[src/rtl/gam_edge_age_ctrl_pkg.sv]
// Shared types and constants for the GAM edge-aging controller and its
// connection-memory port.
package gam_edge_age_ctrl_pkg;

    localparam int NODE_COUNT  = 10;
    localparam int CLASS_COUNT = 4;
    localparam int AGE_MAX     = 6;
    localparam int AGE_W       = 8;
    localparam int NIDX_W      = $clog2(NODE_COUNT + 1);
    localparam int CIDX_W      = $clog2(CLASS_COUNT + 1);

    typedef enum logic [3:0] {
        S_IDLE,
        S_CHK,
        S_WAIT_GNT,
        S_RD,
        S_RD_WAIT,
        S_WR_FWD,
        S_WR_REV,
        S_NEXT,
        S_LINK_FWD,
        S_LINK_REV,
        S_DONE
    } edge_age_state_T;

    typedef struct packed {
        logic             presence;
        logic [AGE_W-1:0] age;
    } conn_word_T;

    typedef conn_word_T connection_mem_T [1:CLASS_COUNT][1:NODE_COUNT][1:NODE_COUNT];

    // One aging step of a present edge: survivors get age+1, anything that
    // would exceed AGE_MAX collapses to an all-zero (deleted) word.
    function automatic conn_word_T age_step(conn_word_T rd_word);
        conn_word_T res;
        res = '0;
        if (rd_word.age < AGE_W'(AGE_MAX)) begin
            res.presence = 1'b1;
            res.age      = rd_word.age + 1'b1;
        end
        return res;
    endfunction

endpackage

[src/rtl/gam_edge_age_ctrl_if.sv]
// Connection-memory access port: ownership req/gnt, strobes, address and data.
interface gam_edge_age_ctrl_if;
    import gam_edge_age_ctrl_pkg::*;

    logic              req;
    logic              gnt;
    logic              rd;
    logic              wr;
    logic [CIDX_W-1:0] class_sel;
    logic [NIDX_W-1:0] row;
    logic [NIDX_W-1:0] col;
    conn_word_T        wdata;
    conn_word_T        rdata;

    modport master (
        output req, rd, wr, class_sel, row, col, wdata,
        input  gnt, rdata
    );

    modport slave (
        input  req, rd, wr, class_sel, row, col, wdata,
        output gnt, rdata
    );

endinterface

[src/rtl/gam_edge_age_ctrl.sv]
// Per-class edge aging: ages every edge incident on the winner, deletes
// over-age edges, then (re)creates the winner-second edge at age 0.
module gam_edge_age_ctrl
    import gam_edge_age_ctrl_pkg::*;
(
    input  logic                clk,
    input  logic                rst,
    input  logic                start,
    input  logic [CIDX_W-1:0]   class_id,
    input  logic [NIDX_W-1:0]   winner,
    input  logic [NIDX_W-1:0]   second,
    output logic                busy,
    output logic                done,
    output logic                err,
    output logic [NIDX_W-1:0]   removed_cnt,
    gam_edge_age_ctrl_if.master mem
);

    edge_age_state_T   state_reg, state_next;
    logic [CIDX_W-1:0] cls_reg;
    logic [NIDX_W-1:0] win_reg;
    logic [NIDX_W-1:0] sec_reg;
    logic [NIDX_W-1:0] j_reg;
    conn_word_T        wword_reg;
    logic [NIDX_W-1:0] removed_reg;
    logic              err_reg;

    logic              args_bad;
    logic [NIDX_W-1:0] j_first;
    logic [NIDX_W:0]   j_adv;
    logic              j_last;
    conn_word_T        aged_word;

    assign args_bad = (win_reg == sec_reg) ||
                      (win_reg == '0) || (sec_reg == '0) || (cls_reg == '0) ||
                      (win_reg > NIDX_W'(NODE_COUNT)) ||
                      (sec_reg > NIDX_W'(NODE_COUNT)) ||
                      (cls_reg > CIDX_W'(CLASS_COUNT));

    // The scan never visits the winner's own column.
    assign j_first = (win_reg == NIDX_W'(1)) ? NIDX_W'(2) : NIDX_W'(1);

    always_comb begin
        j_adv = {1'b0, j_reg} + 1'b1;
        if (j_adv == {1'b0, win_reg}) begin
            j_adv = j_adv + 1'b1;
        end
    end

    assign j_last    = (j_adv > (NIDX_W + 1)'(NODE_COUNT));
    assign aged_word = age_step(mem.rdata);

    always_ff @(posedge clk or posedge rst) begin
        if (rst) begin
            state_reg <= S_IDLE;
        end else begin
            state_reg <= state_next;
        end
    end

    always_comb begin
        state_next    = state_reg;
        mem.req       = 1'b0;
        mem.rd        = 1'b0;
        mem.wr        = 1'b0;
        mem.class_sel = '0;
        mem.row       = '0;
        mem.col       = '0;
        mem.wdata     = '0;
        case (state_reg)
            S_IDLE: begin
                if (start) state_next = S_CHK;
            end
            S_CHK: begin
                state_next = args_bad ? S_DONE : S_WAIT_GNT;
            end
            S_WAIT_GNT: begin
                mem.req = 1'b1;
                if (mem.gnt) state_next = S_RD;
            end
            S_RD: begin
                mem.req       = 1'b1;
                mem.class_sel = cls_reg;
                mem.row       = win_reg;
                mem.col       = j_reg;
                if (mem.gnt) begin
                    mem.rd     = 1'b1;
                    state_next = S_RD_WAIT;
                end
            end
            S_RD_WAIT: begin
                mem.req    = 1'b1;
                state_next = mem.rdata.presence ? S_WR_FWD : S_NEXT;
            end
            S_WR_FWD, S_WR_REV: begin
                mem.req       = 1'b1;
                mem.class_sel = cls_reg;
                mem.row       = (state_reg == S_WR_FWD) ? win_reg : j_reg;
                mem.col       = (state_reg == S_WR_FWD) ? j_reg : win_reg;
                mem.wdata     = wword_reg;
                if (mem.gnt) begin
                    mem.wr     = 1'b1;
                    state_next = (state_reg == S_WR_FWD) ? S_WR_REV : S_NEXT;
                end
            end
            S_NEXT: begin
                mem.req    = 1'b1;
                state_next = j_last ? S_LINK_FWD : S_RD;
            end
            S_LINK_FWD, S_LINK_REV: begin
                mem.req            = 1'b1;
                mem.class_sel      = cls_reg;
                mem.row            = (state_reg == S_LINK_FWD) ? win_reg : sec_reg;
                mem.col            = (state_reg == S_LINK_FWD) ? sec_reg : win_reg;
                mem.wdata.presence = 1'b1;
                if (mem.gnt) begin
                    mem.wr     = 1'b1;
                    state_next = (state_reg == S_LINK_FWD) ? S_LINK_REV : S_DONE;
                end
            end
            S_DONE: begin
                state_next = S_IDLE;
            end
            default: begin
                state_next = S_IDLE;
            end
        endcase
    end

    always_ff @(posedge clk or posedge rst) begin
        if (rst) begin
            cls_reg     <= '0;
            win_reg     <= '0;
            sec_reg     <= '0;
            j_reg       <= '0;
            wword_reg   <= '0;
            removed_reg <= '0;
            err_reg     <= 1'b0;
        end else begin
            case (state_reg)
                S_IDLE: begin
                    if (start) begin
                        cls_reg     <= class_id;
                        win_reg     <= winner;
                        sec_reg     <= second;
                        removed_reg <= '0;
                        err_reg     <= 1'b0;
                    end
                end
                S_CHK: begin
                    err_reg <= args_bad;
                    j_reg   <= j_first;
                end
                S_RD_WAIT: begin
                    if (mem.rdata.presence) begin
                        wword_reg <= aged_word;
                        if (!aged_word.presence) removed_reg <= removed_reg + 1'b1;
                    end
                end
                S_NEXT: begin
                    j_reg <= j_adv[NIDX_W-1:0];
                end
                default: begin
                end
            endcase
        end
    end

    assign busy        = (state_reg != S_IDLE);
    assign done        = (state_reg == S_DONE);
    assign err         = done && err_reg;
    assign removed_cnt = removed_reg;

endmodule

[src/flat_wrapper.sv]
// flat-port wrapper written by rule: the top's interface ports become plain ports
module gam_edge_age_ctrl_flat import gam_edge_age_ctrl_pkg::*;
  (clk, rst, start, class_id, winner, second, busy, done, err, removed_cnt, mem_req, mem_rd, mem_wr, mem_class_sel, mem_row, mem_col, mem_wdata, mem_gnt, mem_rdata);
  gam_edge_age_ctrl_if mem_i ();
  input  logic clk;
  input  logic rst;
  input  logic start;
  input  logic [CIDX_W-1:0] class_id;
  input  logic [NIDX_W-1:0] winner;
  input  logic [NIDX_W-1:0] second;
  output logic busy;
  output logic done;
  output logic err;
  output logic [NIDX_W-1:0] removed_cnt;
  output wire logic [$bits(mem_i.req)-1:0] mem_req;
  output wire logic [$bits(mem_i.rd)-1:0] mem_rd;
  output wire logic [$bits(mem_i.wr)-1:0] mem_wr;
  output wire logic [$bits(mem_i.class_sel)-1:0] mem_class_sel;
  output wire logic [$bits(mem_i.row)-1:0] mem_row;
  output wire logic [$bits(mem_i.col)-1:0] mem_col;
  output wire logic [$bits(mem_i.wdata)-1:0] mem_wdata;
  input wire logic [$bits(mem_i.gnt)-1:0] mem_gnt;
  input wire logic [$bits(mem_i.rdata)-1:0] mem_rdata;
  assign mem_req = mem_i.req;
  assign mem_rd = mem_i.rd;
  assign mem_wr = mem_i.wr;
  assign mem_class_sel = mem_i.class_sel;
  assign mem_row = mem_i.row;
  assign mem_col = mem_i.col;
  assign mem_wdata = mem_i.wdata;
  assign mem_i.gnt = mem_gnt;
  assign mem_i.rdata = mem_rdata;
  gam_edge_age_ctrl u_core (.clk(clk), .rst(rst), .start(start), .class_id(class_id), .winner(winner), .second(second), .busy(busy), .done(done), .err(err), .removed_cnt(removed_cnt), .mem(mem_i));
endmodule
[config.mk]
export PLATFORM = asap7
export DESIGN_NAME = gam_edge_age_ctrl_flat
export DESIGN_NICKNAME = d
export VERILOG_FILES = /design/src/rtl/gam_edge_age_ctrl_pkg.sv /design/src/rtl/gam_edge_age_ctrl_if.sv /design/src/rtl/gam_edge_age_ctrl.sv /design/src/flat_wrapper.sv
export SDC_FILE = /design/constraint.sdc
export NUM_CORES = 1
export LEC_CHECK = 0
export BUFFER_PORTS_ARGS = -buffer_cell BUFx2_ASAP7_75t_R
export CORE_ASPECT_RATIO = 1.5
export CORE_MARGIN = 0.75
export CORE_UTILIZATION = 28
export CORNER = BC
export CTS_CLUSTER_SIZE = 10
export DETAILED_ROUTE_END_ITERATION = 8
export GPL_TIMING_DRIVEN = 0
export PLACE_DENSITY = 0.58
export SLEW_MARGIN = 10
export SYNTH_ARGS = -nofsm -noshare
export SYNTH_HDL_FRONTEND = slang
export SYNTH_SLANG_ARGS = --single-unit
[constraint.sdc]
# times in ps, capacitances in fF
create_clock -name clk -period 450 [get_ports clk]
set_clock_uncertainty 10 [all_clocks]
set_input_delay 90 -clock clk [delete_from_list [all_inputs] [get_ports clk]]
set_output_delay 90 -clock clk [all_outputs]
set_load 3 [all_outputs]
After elaboration in Yosys (flattened, before gate mapping)
Cells that the tools add are included.
{"block": "word_totals", "output_inout_bits": 30, "in_bits": 24, "reg_bits": 33}
{"block": "op_classes", "magnitude_cmp": 5, "reduce_logical": 25, "n_mux": 34, "eq_ne": 20, "addsub": 4}
{"cell": "2-to-1 mux 4 bit", "n": 14}
{"cell": "one-hot mux 4 bit (8 select lines)", "n": 1}
{"cell": "one-hot mux 4 bit (3 select lines)", "n": 2}
{"cell": "equality test 4 x 3 -> 1 bit (second input constant)", "n": 4}
{"cell": "one-hot mux 4 bit (2 select lines)", "n": 2}
{"cell": "inequality test 2 bit (second input constant)", "n": 7}
{"cell": "equality test 4 bit (second input constant)", "n": 3}
{"cell": "logical NOT 4 bit", "n": 3}
{"cell": "2-to-1 mux 9 bit", "n": 1}
{"cell": "adder 8 x 1 -> 8 bit (second input constant)", "n": 1}
{"cell": "equality test 4 x 1 -> 1 bit (second input constant)", "n": 2}
{"cell": "equality test 4 x 2 -> 1 bit (second input constant)", "n": 2}
{"cell": "> comparator 4 bit (second input constant)", "n": 2}
{"cell": "less-than comparator 8 x 3 -> 1 bit (second input constant)", "n": 1}
{"cell": "2-to-1 mux 8 bit", "n": 1}
{"cell": "OR reduction 8 bit", "n": 1}
{"cell": "logical OR 1 bit", "n": 6}
{"cell": "2-to-1 mux 1 bit", "n": 6}
{"cell": "2-to-1 mux 2 bit", "n": 3}
{"cell": "AND reduction 2 bit", "n": 3}
{"cell": "nonzero test 2 bit", "n": 3}
{"cell": "adder 4 x 1 -> 5 bit (second input constant)", "n": 1}
{"cell": "adder 5 x 1 -> 5 bit (second input constant)", "n": 1}
{"cell": "equality test 5 x 4 -> 1 bit", "n": 1}
{"cell": "15 further kinds", "n": 17}

Depth between registers and ports, before layout
Gate-level depths: netlist of run 1.
{"block": "logic_depth", "word_depth": 9, "depth_mapped": 8, "mapped_depth_nobuf": 7}

Least setup slack after synthesis of run 1
No wires, ideal clock.
{"block": "synth_path", "path_type": "register -> output", "startpoint": "reg u_core.state_reg[2]", "endpoint": "out mem_row[1]", "setup_slack_ps": 178.4, "stages_incl_launch_ff": 7, "t_required_ps": 350.0, "arrival_time_ps": 171.6, "n_path_buf": 1, "path_cell_list": "DFFASRHQNx1 BUFx2 NAND2x1 OR3x1 AND2x2 OA222x2 INVx1"}
{"block": "synth_between", "elab_chain_cells": 3}
{"item": "start: declaration", "line": "gam_edge_age_ctrl.sv:19", "text": "edge_age_state_T state_reg, state_next;"}
{"item": "start signal: assignment", "line": "gam_edge_age_ctrl.sv:57", "text": "state_reg <= state_next;"}
{"item": "equality test 4 bit, or another cell as far along", "line": "gam_edge_age_ctrl.sv:70, gam_edge_age_ctrl.sv:113"}
{"item": "2-to-1 mux 4 bit, or another cell as far along", "line": "gam_edge_age_ctrl.sv:113", "text": "mem.row = (state_reg == S_LINK_FWD) ? win_reg : sec_reg;"}
{"item": "one-hot mux 4 bit (3 select lines) (*)", "line": "gam_edge_age_ctrl.sv:70", "text": "case (state_reg)"}
{"item": "end: declaration", "line": "flat_wrapper.sv:19", "text": "output wire logic [$bits(mem_i.row)-1:0] mem_row;"}
Mark *: on every way between the ends. The rest lies on a longest branch, timed or not.

Final worst setup path of run 1
Ends and elaborated chain as after synthesis.

==> metrics.md, run 1 <==
| Metric | Value |
|---|---|
| Max Cap Violations | 0 |
| Die Y-Extent | around 15 um |
| Diode count | 0 |
| Synth area leader | DFFASRHQNx1 |
| Flop-to-flop setup slack | roughly 210 ps |
| Commonest non-fill, non-tap cell in the layout | BUFx2 |
| Pwr Density | between 20,000 and 25,000 nW/um^2 |
| NumNets Final | roughly 370 |
| Most frequent cells in the layout | BUFx2 (62), INVx1 (28), DFFASRHQNx1 (28), TIEHIx1 (28), NOR2x1 (18) |
| Synth Register Bits | 28 |
| Share of the synthesized area in the top cell type | 0.3189 |
| Dpl cells | between 400 and 500 |
| Yosys Warn Count | 1 |
| HP Class | flop to flop |
| CTS sink cnt | 28 |
| Initial Utilization | 0.2841 |
| Sequential area share after synthesis | 0.3189 |
| GRT overflow | 0 |
| TritonRoute pass-1 iters | 3 |
| WS Path Type | flop to output pin |
| Max Transition Viols Final | 0 |
| Largest stage delay on the critical path | approximately 57 ps |
| Syn-to-layout area delta | 24.09% |
| Setup TNS | 0 ps |
| DR vias/cell | around 6 |
| CP Capture Type | output pin |
| Hold Startpoint | u_core.wword_reg[2] |
| RSZ-0062 raised after global routing | false |
| Routed wire per std cell | 1.724 um |
| Hold slack | around 30 ps |
| I/O pins | 54 |
| CP max stage cell | DFFASRHQNx1 |
| Synth Flop Type | DFFASRHQNx1 |
| GPL Wtd Cong | between 0.5 and 0.6 |
| H-Tree Depth | 1 |
| Clock Pin Slew Worst Setup and Hold Paths | 23 ps |
| Final Non-Filler Cells | about 440 |
| Critical path fanouts, max | 10 |
| CP Launch Type | flop |
| Hold Vio Cnt, Final | 0 |
| Routed Wire Length | 757 um |
| Detail Placement HPWL | 611.2 um |
| Buffers on Ports | 47 |
| FP Rows | 49 |
| Core Area | around 120 um^2 |
| CTS Hold Bufs | 0 |
| Mapped Cells | 259 |
| Worst EP required | approximately 350 ps |
| Vias in the first global route | 2,603 |
| Relative slew slack | 0.4350 |
| Final instance area | 41.31 um^2 |
| CTS tree | built |
| Netlist cell types | 39 |
| Remaining DRCs | 0 |
| Cell leakage power | roughly 22 nW |
| CTS Buffer Depth | 2 |
| Cells resized by post-CTS repair | 0 |
| DR iter-0 viols | 37 |
| VDD IR max | between 2000 and 3000 uV |
| Worst Reg-to-Reg Cells | 7 |
| Worst Hold End | u_core.wword_reg[2] |
| RR Startpoint | u_core.state_reg[2] |
| First-pass GRT wire length | ~1200 um |
| Ratio of cells with drive above 1 in the final layout | 0.4194 |
| Outcome | finished, final reports clean |
| Post-synth ARST share | 1.000 |
| Setup Viol. Count Final | 0 |
| Least-Margin Pin Slew | around 180 ps |
| Clock Latency Late Sink | roughly 42 ps |
| Worst path top cell family by delay | simple AND/OR/NAND/NOR gates |
| Average cell area after synthesis | 0.1285 um^2 |
| DIE WIDTH | 10.40 um |
| Root buf cell | BUFx4 |
| Min Tclk post-route | ~350 ps |
| Mapped Area | around 33 um^2 |
| GR Util All Layers | 0.06046 |
| R2r endpoint | u_core.removed_cnt[1] |
| Clock buffer count from CTS | 3 |
| Critical Path AT | ~250 ps |
| Top post-synthesis cells by area | DFFASRHQNx1 (32%), NOR2x1 (4.7%), OA21x2 (4.6%) |
| Final Cycle Share | 0.7713 |
| Final ANT Viol Nets | 0 |
| Die ar. | between 150 and 200 um^2 |
| Most frequent CP cell | BUFx2 |
| CP Cell Sequence | BUFx2 > NAND2x1 > OR3x1 > AND2x2 > OA222x2 > INVx1 > BUFx2 |
| Bufs and invs on worst path | 3 |
| Max Clock Freq | 2881 MHz |
| Crit. path cell count | 7 |
| Via count | approximately 2.6k |
| Largest net degree at the start of global routing | 29 |
| Placed Instance Area | 40.93 um^2 |
| Hold path depth | 1 |
| Post-CTS setup buffers | 0 |
-- routing by layer --
layer | up-vias | share of wire | global-route usage | wire, um
M7 | - | 0 | 0 | 0
M1 | 1027 | - | - | -
M5 | 0 | 0.038 | 0.02362 | 29
M3 | 112 | 0.55 | 0.1357 | 416
M2 | 1452 | 0.35 | 0.1191 | 265
M6 | 0 | 0 | 0 | 0
M4 | 31 | 0.061 | 0.01220 | 46
-- cells in the mapped netlist, drive strengths merged (2+ instances only) --
master and n:
INV 30, DFFASRHQN 28, BUF 22, NOR2 20, AO21 17, AND2 16
NAND2 16, OA21 15, OR3 10, XNOR2 9, OA211 8, OAI21 8
AND3 7, AO32 7, OAI22 7, AO22 5, AOI21 5, AND4 4
OA222 4, OR2 4, OR4 4, XOR2 4, AO222 2, AOI22 2
-- cell type report --
class | count | area, um^2
plain buffers | 22 | 1.881
inverters | 30 | 1.371
tie cells | 33 | 1.443
multi-input cells | 177 | 19.33
fillers | 626 | 75.86
flip-flops and latches | 28 | 10.61
clock inverters | 1 | 0.07290
well taps | 98 | 2.858
clock buffers | 3 | 0.3062
repair buffers | 47 | 3.426
-- worst register-to-register path: cells and delay by family (launching register included) --
kind / cells / stage delay (ps)
AOI/OAI and AO/OA: 1 / 34
xor gates and xnor gates: 1 / 24
buffers and inverters: 1 / 27
DFF: 1 / 57
and+or+nand+nor: 4 / 75
-- metrics by stage --
step / total power, W / worst slack, ps / util
final: 0.0008448 / 102.9 / 0.3525
after detailed placement: 0.0008005 / 153.7 / 0.3493
after floorplan: 0.0006979 / 178.4 / -
after global routing: 0.0008760 / 97.47 / 0.3525
after CTS: 0.0008484 / 104.6 / 0.3525
after global placement: 0.0007976 / 154.3 / 0.3493
-- power breakdown --
part           leakage, nW  switching [W]  internal [W]
logic                 18.1       0.000311      0.000294
registers             3.28      0.0000378      0.000154
clock network        0.277      0.0000311     0.0000175
total                 21.7       0.000380      0.000465
-- cells by family (layout without fill, tap and decap cells) --
kind of cell              Yosys count  after routing  share of synthesized area
AOI/OAI and AO/OA                  82             82                     0.2895
buffers and inverters              52            103                    0.09768
xor gates and xnor gates           13             13                    0.06264
and+or+nand+nor                    82             82                     0.2286
DFF                                28             28                     0.3189
other                               2             33                   0.002628
-- worst max path at each step --
stage / start / end / slack, ps
2_1_floorplan: u_core.state_reg[2] / mem_row[1] / 178
3_3_place_gp: u_core.state_reg[2] / mem_row[1] / 154
3_5_place_dp: u_core.state_reg[2] / mem_row[1] / 154
4_1_cts: u_core.state_reg[2] / mem_row[1] / 105
5_1_grt: u_core.state_reg[2] / mem_row[1] / 97
6_report: u_core.state_reg[2] / mem_row[1] / 103
Power figures use the tool's default switching activity.
==> inputs of run 2 (changes only) <==
Settings changed: ABC_AREA set to 1.
Clock period 450 ps to 360 ps, I/O delays scaled along.
==> run 2 against run 1 <==
Compared with the run above: total power is 31% higher; clock-buffer cell count unchanged; critical path type unchanged; critical path depth increased by 2; final area is 4.5% higher; die area grew 4.5%; first-iteration DRC count rose to 2.7 times the previous value; wire length is 0.13% higher; sequential cell count stayed put; via count is 1.8% higher; highest routed layer unchanged; combinational power grew 36%; clock power grew 23%; largest cell class unchanged; area after synthesis increased by 5.2%.
==> metrics.md, run 2 <==
| Metric | Value |
|---|---|
| Hold Startpoint | winner[0] |
| Most frequent CP cell | NOR2x2 |
| Layout fillers | 620 (-0.96%) |
| Worst Hold End | u_core.win_reg[0] |
| Final WS setup | 20.75 ps (-82.18 ps) |
| Top post-synthesis cells by area | DFFASRHQNx1 (30%), NOR2x1 (8.5%), AO21x1 (7.5%) |
| Critical Path AT | 257 ps (+10 ps) |
| Initial Utilization | 0.2858 (+0.001742) |
| Relative slew slack | 0.4419 (+0.006931) |
| Max Clock Freq | ~2900 MHz |
| FP Rows | 50 (+2.0%) |
| Least-Margin Pin Slew | 178.6 ps (-2.218 ps) |
| M4 wire len | 45 um (-2.2%) |
| Max Cap Violations | 0 (unchanged) |
| GR Util All Layers | 0.06019 (-0.0002693) |
| Diode count | 0 (unchanged) |
| NumNets Final | 391 (+6.8%) |
| CP Capture Type | output pin |
| Mapped Cells | 283 (+9.3%) |
| Synth Register Bits | 28 (unchanged) |
| Dpl ws | 69.63 ps (-84.03 ps) |
| Die ar. | 161.5 um^2 (+4.5%) |
| Yosys Warn Count | 1 (unchanged) |
| Cells resized by post-CTS repair | 0 (unchanged) |
| Top routing layer used | M5 |
| Clock Pin Slew Worst Setup and Hold Paths | 23 ps (about the same) |
| TritonRoute pass-1 iters | 2 (-1) |
| Remaining DRCs | 0 (unchanged) |
| CTS Buffer Depth | 2 (unchanged) |
| First-pass GRT wire length | 1230 um (+0.90%) |
| Mapped Area | 35.01 um^2 (+5.2%) |
| Max Transition Viols Final | 0 (unchanged) |
| CP max stage cell | DFFASRHQNx1 |
| DR vias/cell | 5.727 (-4.1%) |
| Routed wire per std cell | 1.627 um (-5.7%) |
| I/O pins | 54 (unchanged) |
| WL M3 | 410 um (-1.4%) |
| Most frequent cells in the layout | BUFx2 (59), INVx1 (38), NOR2x1 (34) |
| Core Area | 122.5 um^2 (+4.5%) |
| Die Y-Extent | 15.19 um (+2.3%) |
| GPL Wtd Cong | 0.5879 (-0.36%) |
| Flop-to-flop setup slack | 110 ps (-102 ps) |
| Clock Latency Late Sink | 42 ps (about the same) |
| Vias in the first global route | 2,614 (+0.42%) |
| Syn-to-layout area delta | 23.28% |
| Min Tclk post-route | between 300 and 400 ps |
| Root buf cell | BUFx4 |
| Post-synth ARST share | 1.000 (unchanged) |
| HP Class | primary input to flop |
| Pwr Density | 25,600 nW/um^2 (+25%) |
| Xor and xnor fraction of the mapped netlist area | 0.06456 (+0.001920) |
| Compound-gate portion of the synthesized area | 0.2162 (-0.07337) |
| Clock buffer count from CTS | 3 (unchanged) |
| Post-synth top cells | INVx1 (38), NOR2x1 (34), AO21x1 (30), DFFASRHQNx1 (28), NAND2x1 (18) |
| Share of the synthesized area in the top cell type | 0.3032 (-0.01567) |
| Outcome | finished, final reports clean |
| Hold path depth | 2 (+1) |
| Worst EP required | 278 ps (-72 ps) |
| Post-synthesis adder-cell area fraction | 0 (unchanged) |
| RSZ-0062 raised after global routing | false |
| Largest family of logic cells by synthesized area | simple AND/OR/NAND/NOR gates |
| Average cell area after synthesis | 0.1237 um^2 (-3.7%) |
| R2r endpoint | u_core.state_reg[1] |
| CTS tree | built |
| Setup Viol. Count Final | 0 (unchanged) |
| Ratio of cells with drive above 1 in the final layout | 0.3497 (-0.06963) |
| WS Path Type | flop to output pin |
| Commonest non-fill, non-tap cell in the layout | BUFx2 |
| CP Cell Sequence | INVx3 > NOR2x2 > BUFx6f > AND2x4 > NOR2x2 > INVx1 > OA211x2 > AO221x1 > BUFx2 |
| Synth Flop Type | DFFASRHQNx1 |
| GRT overflow | 0 (unchanged) |
| CTS sink cnt | 28 (unchanged) |
| Worst Reg-to-Reg Cells | 12 (+5) |
| Final ANT Viol Nets | 0 (unchanged) |
| Sequential area share after synthesis | 0.3032 (-0.01567) |
| Hold Vio Cnt, Final | 0 (unchanged) |
| Post-CTS setup buffers | 0 (unchanged) |
| Top-count cell post-synth | INVx1 |
| Largest net degree at the start of global routing | 29 (unchanged) |
| VDD IR max | 4275 uV (+56%) |
| Setup TNS | 0 ps (unchanged) |
| Buffers on Ports | 48 (+2.1%) |
| Largest stage delay on the critical path | 59 ps (+2 ps) |
| CTS Hold Bufs | 0 (unchanged) |
| DR iter-0 viols | 99 (+170%) |
| Critical path fanouts, max | 10 (unchanged) |
| DIE WIDTH | 10.63 um (+2.2%) |
| WL M2 | 279 um (+5.3%) |
| Detail Placement HPWL | 622.5 um (+1.8%) |
| Synth area leader | DFFASRHQNx1 |
| Netlist cell types | 40 (+2.6%) |
| H-Tree Depth | 1 (unchanged) |
| Via count | 2,669 (+1.8%) |
| Final Cycle Share | 0.9424 |
| CP Launch Type | flop |
| Routed Wire Length | 758 um (+0.13%) |
| Post-synthesis simple-gate area fraction | 0.3061 (+0.07748) |
| Cell leakage power | 23.44 nW (+8.0%) |
| RR Startpoint | u_core.j_reg[0] |
==> run 2: changes by cell type after synthesis, moves of 5 or more <==
| cell | before | now |
|---|---|---|
| AND3x1 | 6 | 11 |
| AO21x1 | 16 | 30 |
| AO221x1 | 0 | 5 |
| INVx1 | 28 | 38 |
| NAND3x1 | 0 | 5 |
| NOR2x1 | 18 | 34 |
| OA211x2 | 8 | 1 |
| OA21x2 | 15 | 7 |
| OAI22x1 | 7 | 0 |
| OR3x1 | 9 | 1 |
==> run 2: cell families after synthesis <==
kind of cell | after synthesis
other | 2
buffers and inverters | 61
flip-flops | 28
AND/OR/NAND/NOR | 107
AO/OA/AOI/OAI | 71
XOR/XNOR | 14
==> run 2: metrics by stage <==
stage	utilization	total power, W	std cells	hold slack, ps	area (um^2)
detailed placement	0.3493	0.001052	462	34.33	42.78
CTS	0.3524	0.001112	466	29.05	43.16
floorplan	-	0.0009324	314	31.95	36.36
global route	0.3524	0.001152	466	27.44	43.16
finish	0.3524	0.001105	466	29.53	43.16
global placement	0.3493	0.001049	462	33.48	42.78
==> run 2: worst max-delay path by stage <==
stage	start	end	slack, ps	depth (start not counted)
6_report	u_core.state_reg[3]	mem_row[0]	21	9
4_1_cts	u_core.state_reg[1]	mem_row[0]	20	8
3_5_place_dp	u_core.state_reg[3]	mem_row[0]	70	9
2_1_floorplan	u_core.state_reg[1]	mem_row[0]	93	7
3_3_place_gp	u_core.state_reg[1]	mem_row[0]	69	8
5_1_grt	u_core.state_reg[3]	mem_row[0]	11	9
==> run 2: power breakdown <==
part	total, W	switching (W)	leakage [nW]	internal (W)
clock network	0.0000597	0.0000379	0.277	0.0000218
logic	0.000822	0.000450	20.1	0.000371
registers	0.000223	0.0000505	3.10	0.000173
==> run 2: final cells by class <==
type,instances,area (um^2),share of cell area
plain buffers,17,1.706,0.03953
clock buffers,3,0.3062,0.007095
clock inverters,1,0.07290,0.001689
inverters,44,2.056,0.04764
multi-input cells,192,20.54,0.4760
flip-flops and latches,28,10.61,0.2459
well taps,100,2.916,0.06757
tie cells,33,1.443,0.03345
repair buffers,48,3.499,0.08108
==> run 2: critical path: cells and delay by family (launching register included) <==
family,cells,cell delay (ps)
AO/OA/AOI/OAI,2,50
buffers and inverters,4,62
flip-flops,1,59
AND/OR/NAND/NOR,3,40
==> run 2: metal layers <==
| layer | GRT usage | vias up |
|---|---|---|
| M7 | 0 | - |
| M6 | 0 | 0 |
| M5 | 0.01905 | 0 |
| M4 | 0.01367 | 26 |
| M3 | 0.1338 | 126 |
| M2 | 0.1231 | 1467 |
| M1 | - | 1050 |
